$ cat src/rtl/arith_pkg.sv
// Shared constants and types for the arithmetic result path.
// The op tags label which arithmetic operation produced a buffered result.
package arith_pkg;

    localparam int RESULT_WIDTH = 16;

    localparam logic [1:0] OP_ADD = 2'b00;
    localparam logic [1:0] OP_INC = 2'b01;
    localparam logic [1:0] OP_SUB = 2'b10;
    localparam logic [1:0] OP_DEC = 2'b11;

    typedef enum logic [1:0] {
        EMPTY = 2'd0,
        ONE   = 2'd1,
        FULL  = 2'd2
    } buf_state_t;

endpackage

$ cat src/rtl/arith_flags.sv
// Purely combinational zero/negative flag derivation for a two's-complement result.
module arith_flags
    import arith_pkg::*;
#(
    parameter int WIDTH = RESULT_WIDTH
) (
    input  logic [WIDTH-1:0] result,
    output logic             zero,
    output logic             neg
);

    assign zero = (result == '0);
    assign neg  = result[WIDTH-1];

endmodule

$ cat src/rtl/arith_result_buffer.sv
// Two-entry in-order skid buffer for arithmetic results, carrying the op tag and
// zero/neg flags captured at push time.
module arith_result_buffer
    import arith_pkg::*;
#(
    parameter int WIDTH = RESULT_WIDTH
) (
    input  logic             clk,
    input  logic             rst,
    input  logic             in_valid,
    output logic             in_ready,
    input  logic [WIDTH-1:0] in_result,
    input  logic [1:0]       in_op,
    output logic             out_valid,
    input  logic             out_ready,
    output logic [WIDTH-1:0] out_result,
    output logic [1:0]       out_op,
    output logic             out_zero,
    output logic             out_neg,
    output logic [1:0]       level
);

    buf_state_t       r_state;
    buf_state_t       w_nextState;
    logic             r_head;
    logic             w_wrIdx;
    logic             w_push;
    logic             w_pop;
    logic             w_zero;
    logic             w_neg;

    logic [WIDTH-1:0] r_result [2];
    logic [1:0]       r_op     [2];
    logic             r_zero   [2];
    logic             r_neg    [2];

    arith_flags #(
        .WIDTH (WIDTH)
    ) u_flags (
        .result (in_result),
        .zero   (w_zero),
        .neg    (w_neg)
    );

    assign w_push = in_valid & in_ready;
    assign w_pop  = out_valid & out_ready;

    // An empty buffer writes into the head slot so the entry is visible next cycle;
    // otherwise the free slot is always the one opposite the head.
    assign w_wrIdx = (r_state == EMPTY) ? r_head : ~r_head;

    always_ff @(posedge clk) begin
        if (rst) begin
            r_state <= EMPTY;
        end else begin
            r_state <= w_nextState;
        end
    end

    always_comb begin
        w_nextState = r_state;
        case (r_state)
            EMPTY: if (w_push) w_nextState = ONE;
            ONE: begin
                if (w_push && !w_pop)      w_nextState = FULL;
                else if (w_pop && !w_push) w_nextState = EMPTY;
            end
            FULL: if (w_pop) w_nextState = ONE;
            default: w_nextState = EMPTY;
        endcase
    end

    always_comb begin
        in_ready  = (r_state != FULL) && !rst;
        out_valid = (r_state != EMPTY);
        case (r_state)
            ONE:     level = 2'd1;
            FULL:    level = 2'd2;
            default: level = 2'd0;
        endcase
        out_result = out_valid ? r_result[r_head] : '0;
        out_op     = out_valid ? r_op[r_head]     : 2'b00;
        out_zero   = out_valid ? r_zero[r_head]   : 1'b0;
        out_neg    = out_valid ? r_neg[r_head]    : 1'b0;
    end

    // A simultaneous push and pop in ONE writes the opposite slot and flips the head
    // onto it, so the new entry becomes head in a single edge.
    always_ff @(posedge clk) begin
        if (rst) begin
            r_head <= 1'b0;
            for (int i = 0; i < 2; i++) begin
                r_result[i] <= '0;
                r_op[i]     <= 2'b00;
                r_zero[i]   <= 1'b0;
                r_neg[i]    <= 1'b0;
            end
        end else begin
            if (w_push) begin
                r_result[w_wrIdx] <= in_result;
                r_op[w_wrIdx]     <= in_op;
                r_zero[w_wrIdx]   <= w_zero;
                r_neg[w_wrIdx]    <= w_neg;
            end
            if (w_pop) begin
                r_head <= ~r_head;
            end
        end
    end

endmodule
$ cat config.mk
export PLATFORM = asap7
export DESIGN_NAME = arith_result_buffer
export DESIGN_NICKNAME = d
export VERILOG_FILES = /design/src/rtl/arith_pkg.sv /design/src/rtl/arith_flags.sv /design/src/rtl/arith_result_buffer.sv
export SDC_FILE = /design/constraint.sdc
export NUM_CORES = 1
export LEC_CHECK = 0
export ABC_AREA = 1
export ABC_CLOCK_PERIOD_IN_PS = 150
export CORE_MARGIN = 1
export CORE_UTILIZATION = 40
export CORNER = BC
export CTS_BUF_LIST = BUFx16f_ASAP7_75t_R
export DETAILED_ROUTE_END_ITERATION = 10
export DONT_BUFFER_PORTS = 1
export SLEW_MARGIN = 20
export SYNTH_ARGS = -nofsm -noshare
export SYNTH_HDL_FRONTEND = slang
export SYNTH_HIERARCHICAL = 1
export SYNTH_MINIMUM_KEEP_SIZE = 0
export SYNTH_SLANG_ARGS = --single-unit
$ cat constraint.sdc
# times in ps, capacitances in fF
create_clock -name clk -period 150 [get_ports clk]
set_input_delay 30 -clock clk [delete_from_list [all_inputs] [get_ports clk]]
set_output_delay 30 -clock clk [all_outputs]
set_load 5 [all_outputs]
# == After elaboration in Yosys (flattened, before gate mapping) ==
# Memory sizes are Yosys's and may differ from the RTL's. A register that Yosys moved wholly into a read port is not among the register bits.
# Cells that the tools add are included.
# totals
ff_bits,3
latchBits,0
mem_bits_rw,40
romBits,0
in_bits,22
output_inout_bits,24
elab_cells,65
memories,4
# classes
addsub,0
mul,0
div,0
n_lt_le_gt_ge,0
n_eq_ne,6
n_shift,0
muxes,36
n_bitwise,3
reduce_logical,14
# mem_list
memory,depth,word_bits,read_ports,rd_clocked_by_memory_dff,wr,line_no,source
r_result,2,16,1,1,2,arith_result_buffer.sv:32,logic [WIDTH-1:0] r_result [2];
r_op,2,2,1,1,2,arith_result_buffer.sv:33,logic [1:0] r_op [2];
r_neg,2,1,1,1,2,arith_result_buffer.sv:35,logic r_neg [2];
r_zero,2,1,1,1,2,arith_result_buffer.sv:34,logic r_zero [2];
# op_table
operator,count
2-to-1 mux 16 bit,2
2-to-1 mux 1 bit,26
logical NOT 16 bit,1
OR reduction 16 bit,1
2-to-1 mux 2 bit,6
!= test 2 bit (second input constant),3
case mux 2 bit (3 select lines),1
case mux 2 bit (2 select lines),1
logical AND 1 bit,3
logical NOT 1 bit,3
!= test 3 bit (second input constant),1
AND reduction 3 bit,1
bitwise AND 1 bit,2
== test 2 x 1 -> 1 bit (second input constant),1
== test 2 bit (second input constant),1
logical NOT 2 bit,1
nonzero test 2 bit,1
OR reduction 1 bit,2
OR reduction 2 bit,1
inverter 1 bit,1

# == Longest topological paths before layout ==
# Gate-level depths: netlist of the first run.
# logic_depth
depth_word,8
ltp_mapped,6
depth_no_buf,6

# == Cells and area by module ==
# Netlist of the first run, hierarchy kept.
# by_module_without_submodules
module,instances,cells_each,area_each_um2,seq_area_each_um2
arith_result_buffer,1,232,33.636,12.830
arith_flags,1,16,1.443,0.000

# == Worst setup path after synthesis of the first run ==
# No wires, ideal clock.
# synth_path
path_kind,register -> output
start,register r_state[1]
end,output out_op[0]
arrival_time_ps,144.9
required_ps,120.0
setup_slack_ps,-24.9
stages_incl_launch_ff,4
n_path_buf,1
path_cell_list,DFFHQNx1 -> NAND2x2 -> BUFx2 -> OA211x2
# synth_via
elab_chain_len,2
# synth_rtl
item,line_no,source
from (decl),arith_result_buffer.sv:23,buf_state_t r_state;
from (signal assigned),arith_result_buffer.sv:56,r_state <= w_nextState;
nonzero test 2 bit,arith_result_buffer.sv:75,out_valid = (r_state != EMPTY);
via out_valid,arith_result_buffer.sv:14,"output logic out_valid,"
2-to-1 mux 2 bit,arith_result_buffer.sv:82,out_op = out_valid ? r_op[r_head] : 2'b00;
to (decl),arith_result_buffer.sv:17,"output logic [1:0] out_op,"
# The timed path passes the listed nets, and every way through them passes these cells.

==> results.json, run 1 <==
{
  "hold_class": "in -> reg",
  "clock_path_buffers": 2,
  "post-route-util_pct": 51.2,
  "ys_seq_area_share_pct": 36.6,
  "drtIter0Drc": 30,
  "wl_m3_um": 306,
  "die_width_um": 11.4,
  "final_cell_mix": "OAI21x1, DFFHQNx1, NAND3x1",
  "synth.avg_cell_area_um2": 0.141,
  "grt_pass1_vias": 2014,
  "dr.pass1.iters": 3,
  "top_layer_used": "M5",
  "cts_max_level": 2,
  "dp.final_hpwl_um": 457,
  "nets": 295,
  "slew_viol_final": 0,
  "num_antenna_cells": 0,
  "final-setup-viol-count": 64,
  "min_from": "in_op[0]",
  "final_hold_viol_count": 0,
  "fin_crit_sh_pct": 119,
  "track_usage_pct": 6.28,
  "cts_inserted_buffers": 5,
  "power_leakage_uw": 0.0289,
  "clock_latency_ps": 32,
  "drive_gt1_share_pct": 33.6,
  "reg2reg_to": "r_result[0][12]$_SDFFCE_PN0P_",
  "status": "finished, violations left",
  "viasPerCell": 6.35,
  "rr_worst_depth": 6,
  "routed-wl-m4_um": 49,
  "skew_ps": 2.42,
  "die_area_um2": 129,
  "path_clk_slew_ps": 9,
  "synthCells": 248,
  "fp-row-count": 34,
  "mostFrequentLayoutCell": "OAI21x1",
  "grt_max_degree": 29,
  "hold_depth": 2,
  "cp_slowest_cell": "DFFHQNx1",
  "violations": "setup timing",
  "cp-end-kind": "primary output",
  "worst_pin_slew_ps": 37.8,
  "grt_pass1_wl_um": 990,
  "yosys_warnings": 33,
  "r2r_slack_ps": -21,
  "area_delta_synth_final_pct": 24.6,
  "cts_tree": "done",
  "wl_m2_um": 240,
  "root_buffer": "BUFx16f",
  "min_period_ps": 178,
  "ys_ff_latch": 44,
  "whs_endpoint": "r_op[1][0]$_SDFFCE_PN0P_",
  "synth_area_um2": 35.1,
  "syn_nets": 270,
  "cap_violations": 0,
  "start_util_pct": 41.1,
  "fin_ws_ps": -28.5,
  "ios": 46,
  "rsz0062_at_grt": "yes",
  "crit_fanout": 28,
  "crit_path_start_kind": "register",
  "place_ws_ps": -7.33,
  "grt_remaining_overflow": 0,
  "placement.io_buffers": 0,
  "required_ps": 120,
  "ant_nets": 0,
  "drc": 0,
  "wl_per_cell_um": 1.87,
  "routed_wl_um": 638,
  "globalplace.congestion": 0.540,
  "slowest_delay_ps": 41,
  "synth.distinct_cells": 21,
  "die_h_um": 11.4,
  "relSlewSlack_pct": 88.2,
  "r2r-start": "r_state[0]$_SDFFE_PP0P_",
  "clock.fmax_ghz": 5.60,
  "clock-sinks": 44,
  "peakVddDrop_uv": 10100,
  "cp_data_arrival_time_ps": 148,
  "coreArea_um2": 85.3,
  "via_count": 2171,
  "cp_cell_sequence": "BUFx10 -> NAND2x1 -> OA211x2",
  "power.density_nw_per_um2": 28500,
  "critPathKind": "reg -> out"
}
where the power goes:
| group | leakage [uW] | internal [uW] | switching [uW] |
|---|---|---|---|
| Sequential | 0.00727 | 488 | 24.2 |
| Clock | 0.00173 | 310 | 179 |
| Combinational | 0.0199 | 96.7 | 147 |
| Total | 0.0289 | 895 | 350 |
synthesized netlist by cell type (all sizes together):
library cell / number / area share [%]
AND3: 1 / 0.25
NAND2: 26 / 6.8
NOR2: 16 / 4.0
INV: 27 / 3.5
XOR2: 2 / 1.0
OR4: 1 / 0.29
OA211: 20 / 6.7
AND2: 2 / 0.67
BUF: 19 / 5.4
OA21: 3 / 0.87
DFFHQN: 44 / 37
AOI21: 3 / 1.0
OAI21: 44 / 15
NAND3: 40 / 18
cell families (layout without fill, tap and decap cells):
| logic type | after synthesis | count (layout) | synth area share [%] |
|---|---|---|---|
| AO/OA/AOI/OAI | 70 | 70 | 23.2 |
| buffers and inverters | 46 | 72 | 8.98 |
| AND/OR/NAND/NOR | 86 | 86 | 30.3 |
| flip-flops | 44 | 44 | 36.6 |
| XOR/XNOR | 2 | 2 | 0.998 |
worst max-delay path by stage:
stage / to / depth (start not counted)
floorplan: r_neg[1]$_SDFFCE_PN0P_ / 5
global placement: r_result[0][5]$_SDFFCE_PN0P_ / 5
detailed placement: r_result[0][4]$_SDFFCE_PN0P_ / 5
CTS: out_result[5] / 3
global route: out_result[0] / 3
finish: out_result[1] / 3
flip-flops by register name, summed over array words and instances, names as in the netlist, named ones only:
| register | flops |
|---|---|
| r_zero | 2 |
| r_neg | 2 |
| r_state | 2 |
| r_result | 32 |
| r_op | 4 |
| r_head | 1 |
metrics by stage:
stage	std cells	cell area [um^2]	setup TNS (ps)	hold slack [ps]	total power (uW)
3_3_place_gp	321	38.1	-205	34.7	728
5_1_grt	342	43.7	-1533	2.35	1270
6_report	342	43.7	-1303	1.86	1250
4_1_cts	340	41.8	-1215	2.34	1240
3_5_place_dp	321	38.1	-222	35.0	729
2_1_floorplan	248	35.2	-611	34.1	700
critical path: cells and delay by family (launching register included):
family	cells	cell delay [ps]
flops	1	41
compound gates	1	35
buf+inv	1	23
simple gates	1	8
routing by layer:
metal | vias to the layer above | track usage [%]
M3 | 90 | 12.5
M4 | 41 | 2.78
M5 | 0 | 2.78
M6 | 0 | 0
M2 | 1173 | 12.7
M7 | - | 0
M1 | 867 | -
cell type report:
type | instances | area (um^2)
Fill cell | 435 | 41.6
Multi-Input combinational cell | 158 | 21.0
Sequential cell | 44 | 12.9
Timing Repair Buffer | 37 | 4.84
Tap cell | 68 | 1.98
Clock buffer | 5 | 1.60
Inverter | 27 | 1.25
Clock inverter | 3 | 0.175
what timing repair did:
item | 4_1_cts | 5_1_grt
hold buffers | 0 | 2
setup buffers | 8 | 1
resized for setup | 19 | 17
pin swaps | 6 | 9
gates cloned | 3 | 2
setup endpoints to repair | 61 | 66
endpoints found under the hold margin | 0 | 2
Power figures use the tool's default switching activity.
==> run 2, diff against run 1 <==
==> constraint.sdc (replaced) <==
# times in ps, capacitances in fF
create_clock -name clk -period 150 [get_ports clk]
set_input_delay 37.5 -clock clk [delete_from_list [all_inputs] [get_ports clk]]
set_output_delay 37.5 -clock clk [all_outputs]
set_load 5 [all_outputs]
==> results.json, run 2 (synthesis gave the netlist of run 1 again) <==
{
  "grt_max_degree": 28,
  "hold_class": "in -> reg",
  "cp-end-kind": "primary output",
  "dr.pass1.iters": 2,
  "relSlewSlack_pct": 89.2,
  "cp_cell_sequence": "BUFx10 -> NAND2x1 -> OA211x2",
  "clock_latency_ps": 32,
  "drc": 0,
  "reg.largest.list": "r_result: 32 flops, r_op: 4 flops",
  "final-setup-viol-count": 66,
  "placement.io_buffers": 0,
  "slowest_delay_ps": 41,
  "cap_violations": 0,
  "cts_inserted_buffers": 5,
  "num_antenna_cells": 0,
  "power_leakage_uw": 0.0263,
  "wl_m3_um": 283,
  "globalplace.congestion": 0.544,
  "cp_data_arrival_time_ps": 146,
  "viasPerCell": 6.36,
  "status": "finished, violations left",
  "largest_register": "r_result",
  "largest_reg_flops": 32,
  "slew_viol_final": 0,
  "die_h_um": 11.4,
  "power.total_uw": 1210,
  "dp.final_hpwl_um": 470,
  "die_width_um": 11.4,
  "wl_per_cell_um": 1.86,
  "via_count": 2151,
  "tns_ps": -1505,
  "path_clk_slew_ps": 9,
  "die_area_um2": 129,
  "track_usage_pct": 6.31,
  "start_util_pct": 41.1,
  "cts_tree": "done",
  "area_delta_synth_final_pct": 17.0,
  "min_period_ps": 183,
  "ant_nets": 0,
  "violations": "setup timing",
  "nets": 292,
  "critPathKind": "reg -> out",
  "final_hold_viol_count": 0,
  "crit_buf_inv": 1,
  "drive_gt1_share_pct": 27.8,
  "worst_pin_slew_ps": 34.5,
  "peakVddDrop_uv": 7980,
  "fin_ws_ps": -33.5,
  "clock-sinks": 44,
  "routed_wl_um": 630,
  "n_fill_cell": 453,
  "crit_family": "flip-flops",
  "fin_crit_sh_pct": 122,
  "routed-wl-m4_um": 55,
  "power.density_nw_per_um2": 29600,
  "grt_pass1_vias": 2072,
  "clock.fmax_ghz": 5.45,
  "coreArea_um2": 85.3,
  "clock_path_buffers": 2,
  "skew_ps": 2.16,
  "crit_fanout": 27,
  "final_cell_mix": "OAI21x1, DFFHQNx1, NAND3x1",
  "hold_buffers": 0,
  "root_buffer": "BUFx16f",
  "cp_slowest_cell": "DFFHQNx1",
  "grt_remaining_overflow": 0,
  "crit_path_start_kind": "register",
  "grt_pass1_wl_um": 1000,
  "required_ps": 113,
  "wl_m2_um": 243,
  "fp-row-count": 34,
  "ios": 46,
  "rsz0062_at_grt": "yes",
  "cts_max_level": 2,
  "mostFrequentLayoutCell": "OAI21x1",
  "drtIter0Drc": 35
}
run 2: cell types whose count changed in the layout (fill, tap and decap cells not counted):
cell	before	now
BUFx2	2	0
BUFx3	13	18
BUFx12f	2	0
BUFx6f	18	15
INVx4	1	0
NAND3x2	13	0
BUFx10	2	1
NAND3x1	27	40
run 2: path summary, 6_finish.rpt:
| path | start | end | slack [ps] | depth (start not counted) |
|---|---|---|---|---|
| worst min-delay path | in_result[8] | r_result[1][8]$_SDFFCE_PN0P_ | 11 | 2 |
| worst min register to register | r_op[1][0]$_SDFFCE_PN0P_ | r_op[1][0]$_SDFFCE_PN0P_ | 35 | 1 |
| worst max register to register | r_state[0]$_SDFFE_PP0P_ | r_result[1][3]$_SDFFCE_PN0P_ | -22 | 7 |
| worst max-delay path | register | out_result[6] | -33 | 3 |
run 2: stage by stage:
step,setup WS (ps),instances,util [%],instance area (um^2),hold WS [ps]
4_1_cts,-34.1,338,48.1,41.0,10.6
2_1_floorplan,-15.2,248,-,35.3,34.1
3_3_place_gp,-7.61,325,45.0,38.3,34.7
6_report,-33.5,338,48.1,41.0,11.1
3_5_place_dp,-7.67,325,45.0,38.3,35.0
5_1_grt,-38.1,338,48.1,41.0,9.98
run 2: area by class of cell:
type | instances | area, um^2 | share of cell area (%)
Sequential cell | 44 | 12.9 | 31.3
Clock inverter | 2 | 0.102 | 0.249
Timing Repair Buffer | 34 | 3.97 | 9.67
Tap cell | 68 | 1.98 | 4.83
Multi-Input combinational cell | 158 | 19.3 | 47.0
Inverter | 27 | 1.24 | 3.02
Clock buffer | 5 | 1.60 | 3.91
run 2: metal layers:
metal | part of all wire, % | global-route usage [%] | vias up
M3 | 45 | 11.7 | 92
M2 | 39 | 13.3 | 1150
M1 | - | - | 869
M7 | 0 | 0 | -
M4 | 8.7 | 3.10 | 40
M6 | 0 | 0 | 0
M5 | 7.6 | 2.98 | 0
run 2: what timing repair did:
action                                 in CTS  in global routing
pin swaps                                   1                  1
endpoints found under the hold margin       0                  0
setup endpoints to repair                  66                 66
cloned                                      4                  0
resized for setup                          14                  0
setup buffers                               3                  0
run 2: power breakdown:
group	total (uW)	switching, uW	internal (uW)
combinational	223	133	90.8
clock	476	169	307
sequential	513	24.7	489
==> run 3, diff against run 2 <==
--- a/config.mk
+++ b/config.mk
@@ -10,7 +10,6 @@
 export CORE_MARGIN = 1
 export CORE_UTILIZATION = 40
 export CORNER = BC
-export CTS_BUF_LIST = BUFx16f_ASAP7_75t_R
 export DETAILED_ROUTE_END_ITERATION = 10
 export DONT_BUFFER_PORTS = 1
 export SLEW_MARGIN = 20
==> results.json, run 3 (synthesis gave the netlist of run 1 again) <==
{
  "status": "finished, violations left",
  "violations": "setup timing",
  "viasPerCell": 6.19,
  "largest_reg_flops": 32,
  "peakVddDrop_uv": 6390,
  "power.total_uw": 1070,
  "skew_ps": 3.61,
  "hold_ws_ps": 1.55,
  "use_m3_pct": 13.6,
  "mostFrequentLayoutCell": "OAI21x1",
  "reg.largest.list": "r_result: 32 flops, r_op: 4 flops",
  "crit_path_start_kind": "register",
  "clock-sinks": 44,
  "dr.pass1.iters": 3,
  "hold_depth": 2,
  "routed_wl_um": 713,
  "grtUsagem4_pct": 2.71,
  "clock_path_buffers": 2,
  "pwr-share-comb_pct": 30.2,
  "final-setup-viol-count": 66,
  "p_sw_share_pct": 33.2,
  "grt_max_degree": 28,
  "cp_slowest_cell": "DFFHQNx2",
  "ant_nets": 0,
  "via_count": 2347,
  "grt.busiest_layer": "M2",
  "clock.fmax_ghz": 5.09,
  "cp_cell_sequence": "NAND2x2 -> BUFx6f -> OA211x2",
  "n_fill_cell": 409,
  "largest_register": "r_result",
  "cp-end-kind": "primary output",
  "slowest_delay_ps": 52,
  "hold_class": "in -> reg",
  "drive_gt1_share_pct": 47.9,
  "required_ps": 113,
  "die_width_um": 11.4,
  "root_buffer": "BUFx2",
  "cts_inserted_buffers": 5,
  "coreArea_um2": 85.3,
  "start_util_pct": 41.1,
  "seqPwrFrac_pct": 47.4,
  "globalplace.congestion": 0.544,
  "final_cell_mix": "OAI21x1, DFFHQNx1, NAND3x2",
  "drtIter0Drc": 46,
  "clock_power_share_pct": 22.4,
  "cp_data_arrival_time_ps": 159,
  "cts_tree": "done",
  "placement.io_buffers": 0,
  "critPathKind": "reg -> out",
  "cap_violations": 0,
  "cts_max_level": 2,
  "nets": 333,
  "track_usage_pct": 6.65,
  "power.density_nw_per_um2": 21600,
  "switchingPower_uw": 354,
  "power_leakage_uw": 0.0338,
  "p_int_uw": 714,
  "dp.final_hpwl_um": 470,
  "fin_crit_sh_pct": 131,
  "fin_ws_ps": -46.4,
  "worst_pin_slew_ps": 61.4,
  "ios": 46,
  "die_area_um2": 129,
  "num_antenna_cells": 0,
  "grt_pass1_wl_um": 1060,
  "crit_fanout": 12,
  "final_hold_viol_count": 0,
  "min_period_ps": 196,
  "wl_per_cell_um": 1.88,
  "grt_pass1_vias": 2232,
  "grt_remaining_overflow": 0,
  "rr_worst_depth": 10,
  "path_clk_slew_ps": 28,
  "relSlewSlack_pct": 80.8,
  "m2_usage_pct": 13.8,
  "fp-row-count": 34,
  "die_h_um": 11.4,
  "clock_latency_ps": 40,
  "area_delta_synth_final_pct": 40.7,
  "rsz0062_at_grt": "yes",
  "drc": 0,
  "slew_viol_final": 0
}
==> run 3: cell types whose count changed in the layout (fill, tap and decap cells not counted), sizes merged <==
cell  change
BUF      +43
INV       -2
==> run 3: per-stage QoR <==
stage          std cells  TNS (ps)  area [um^2]  utilization, %  setup slack, ps
3_3_place_gp         325      -375         38.3            45.0            -7.61
4_1_cts              363     -1801         42.3            49.6            -45.7
6_report             379     -2402         49.4            57.9            -46.4
5_1_grt              379     -2750         49.4            57.9            -51.5
3_5_place_dp         325      -378         38.3            45.0            -7.67
2_1_floorplan        248      -757         35.3               -            -15.2
==> run 3: critical path: cells and delay by family (launching register included) <==
kind,cells,cell delay (ps)
AND/OR/NAND/NOR,1,13
flip-flops,1,52
AO/OA/AOI/OAI,1,34
buffers and inverters,1,18
==> run 3: path summary, 6_finish.rpt <==
check,startpoint,endpoint,slack [ps]
worst max-delay path,r_state[1]$_SDFFE_PP0P_,out_result[4],-46
worst min-delay path,in_result[15],r_result[0][15]$_SDFFCE_PN0P_,2
worst max register to register,r_state[0]$_SDFFE_PP0P_,r_result[0][7]$_SDFFCE_PN0P_,-36
worst min register to register,r_result[1][14]$_SDFFCE_PN0P_,r_result[1][14]$_SDFFCE_PN0P_,35
==> run 3: power by group through the flow <==
| stage | clock, uW | combinational, uW | sequential, uW |
|---|---|---|---|
| 3_5_place_dp | 0 | 207 | 524 |
| 3_3_place_gp | 0 | 206 | 524 |
| 4_1_cts | 243 | 245 | 506 |
| 2_1_floorplan | 0 | 180 | 523 |
| 5_1_grt | 253 | 335 | 508 |
| 6_report | 239 | 322 | 506 |
==> run 3: timing repair <==
action / in CTS / in global routing
cloned: 3 / 3
hold endpoints to repair: 30 / 5
pin swaps: 19 / 11
setup buffers: 9 / 10
gates resized for setup: 23 / 58
hold buffers: 19 / 4
setup endpoints to repair: 66 / 66
==> run 3: routing by layer <==
| metal | share of wire (%) | routed length [um] |
|---|---|---|
| M2 | 38 | 270 |
| M3 | 50 | 353 |
| M4 | 7.3 | 52 |
| M5 | 5.2 | 37 |
| M6 | 0 | 0 |
| M7 | 0 | 0 |
==> run 3: layout make-up <==
class / instances / area [um^2] / share of cell area (%)
Multi-Input combinational cell: 158 / 23.4 / 47.4
Tap cell: 68 / 1.98 / 4.02
Sequential cell: 44 / 12.9 / 26.0
Timing Repair Buffer: 75 / 9.17 / 18.6
Inverter: 27 / 1.28 / 2.60
Clock buffer: 7 / 0.671 / 1.36
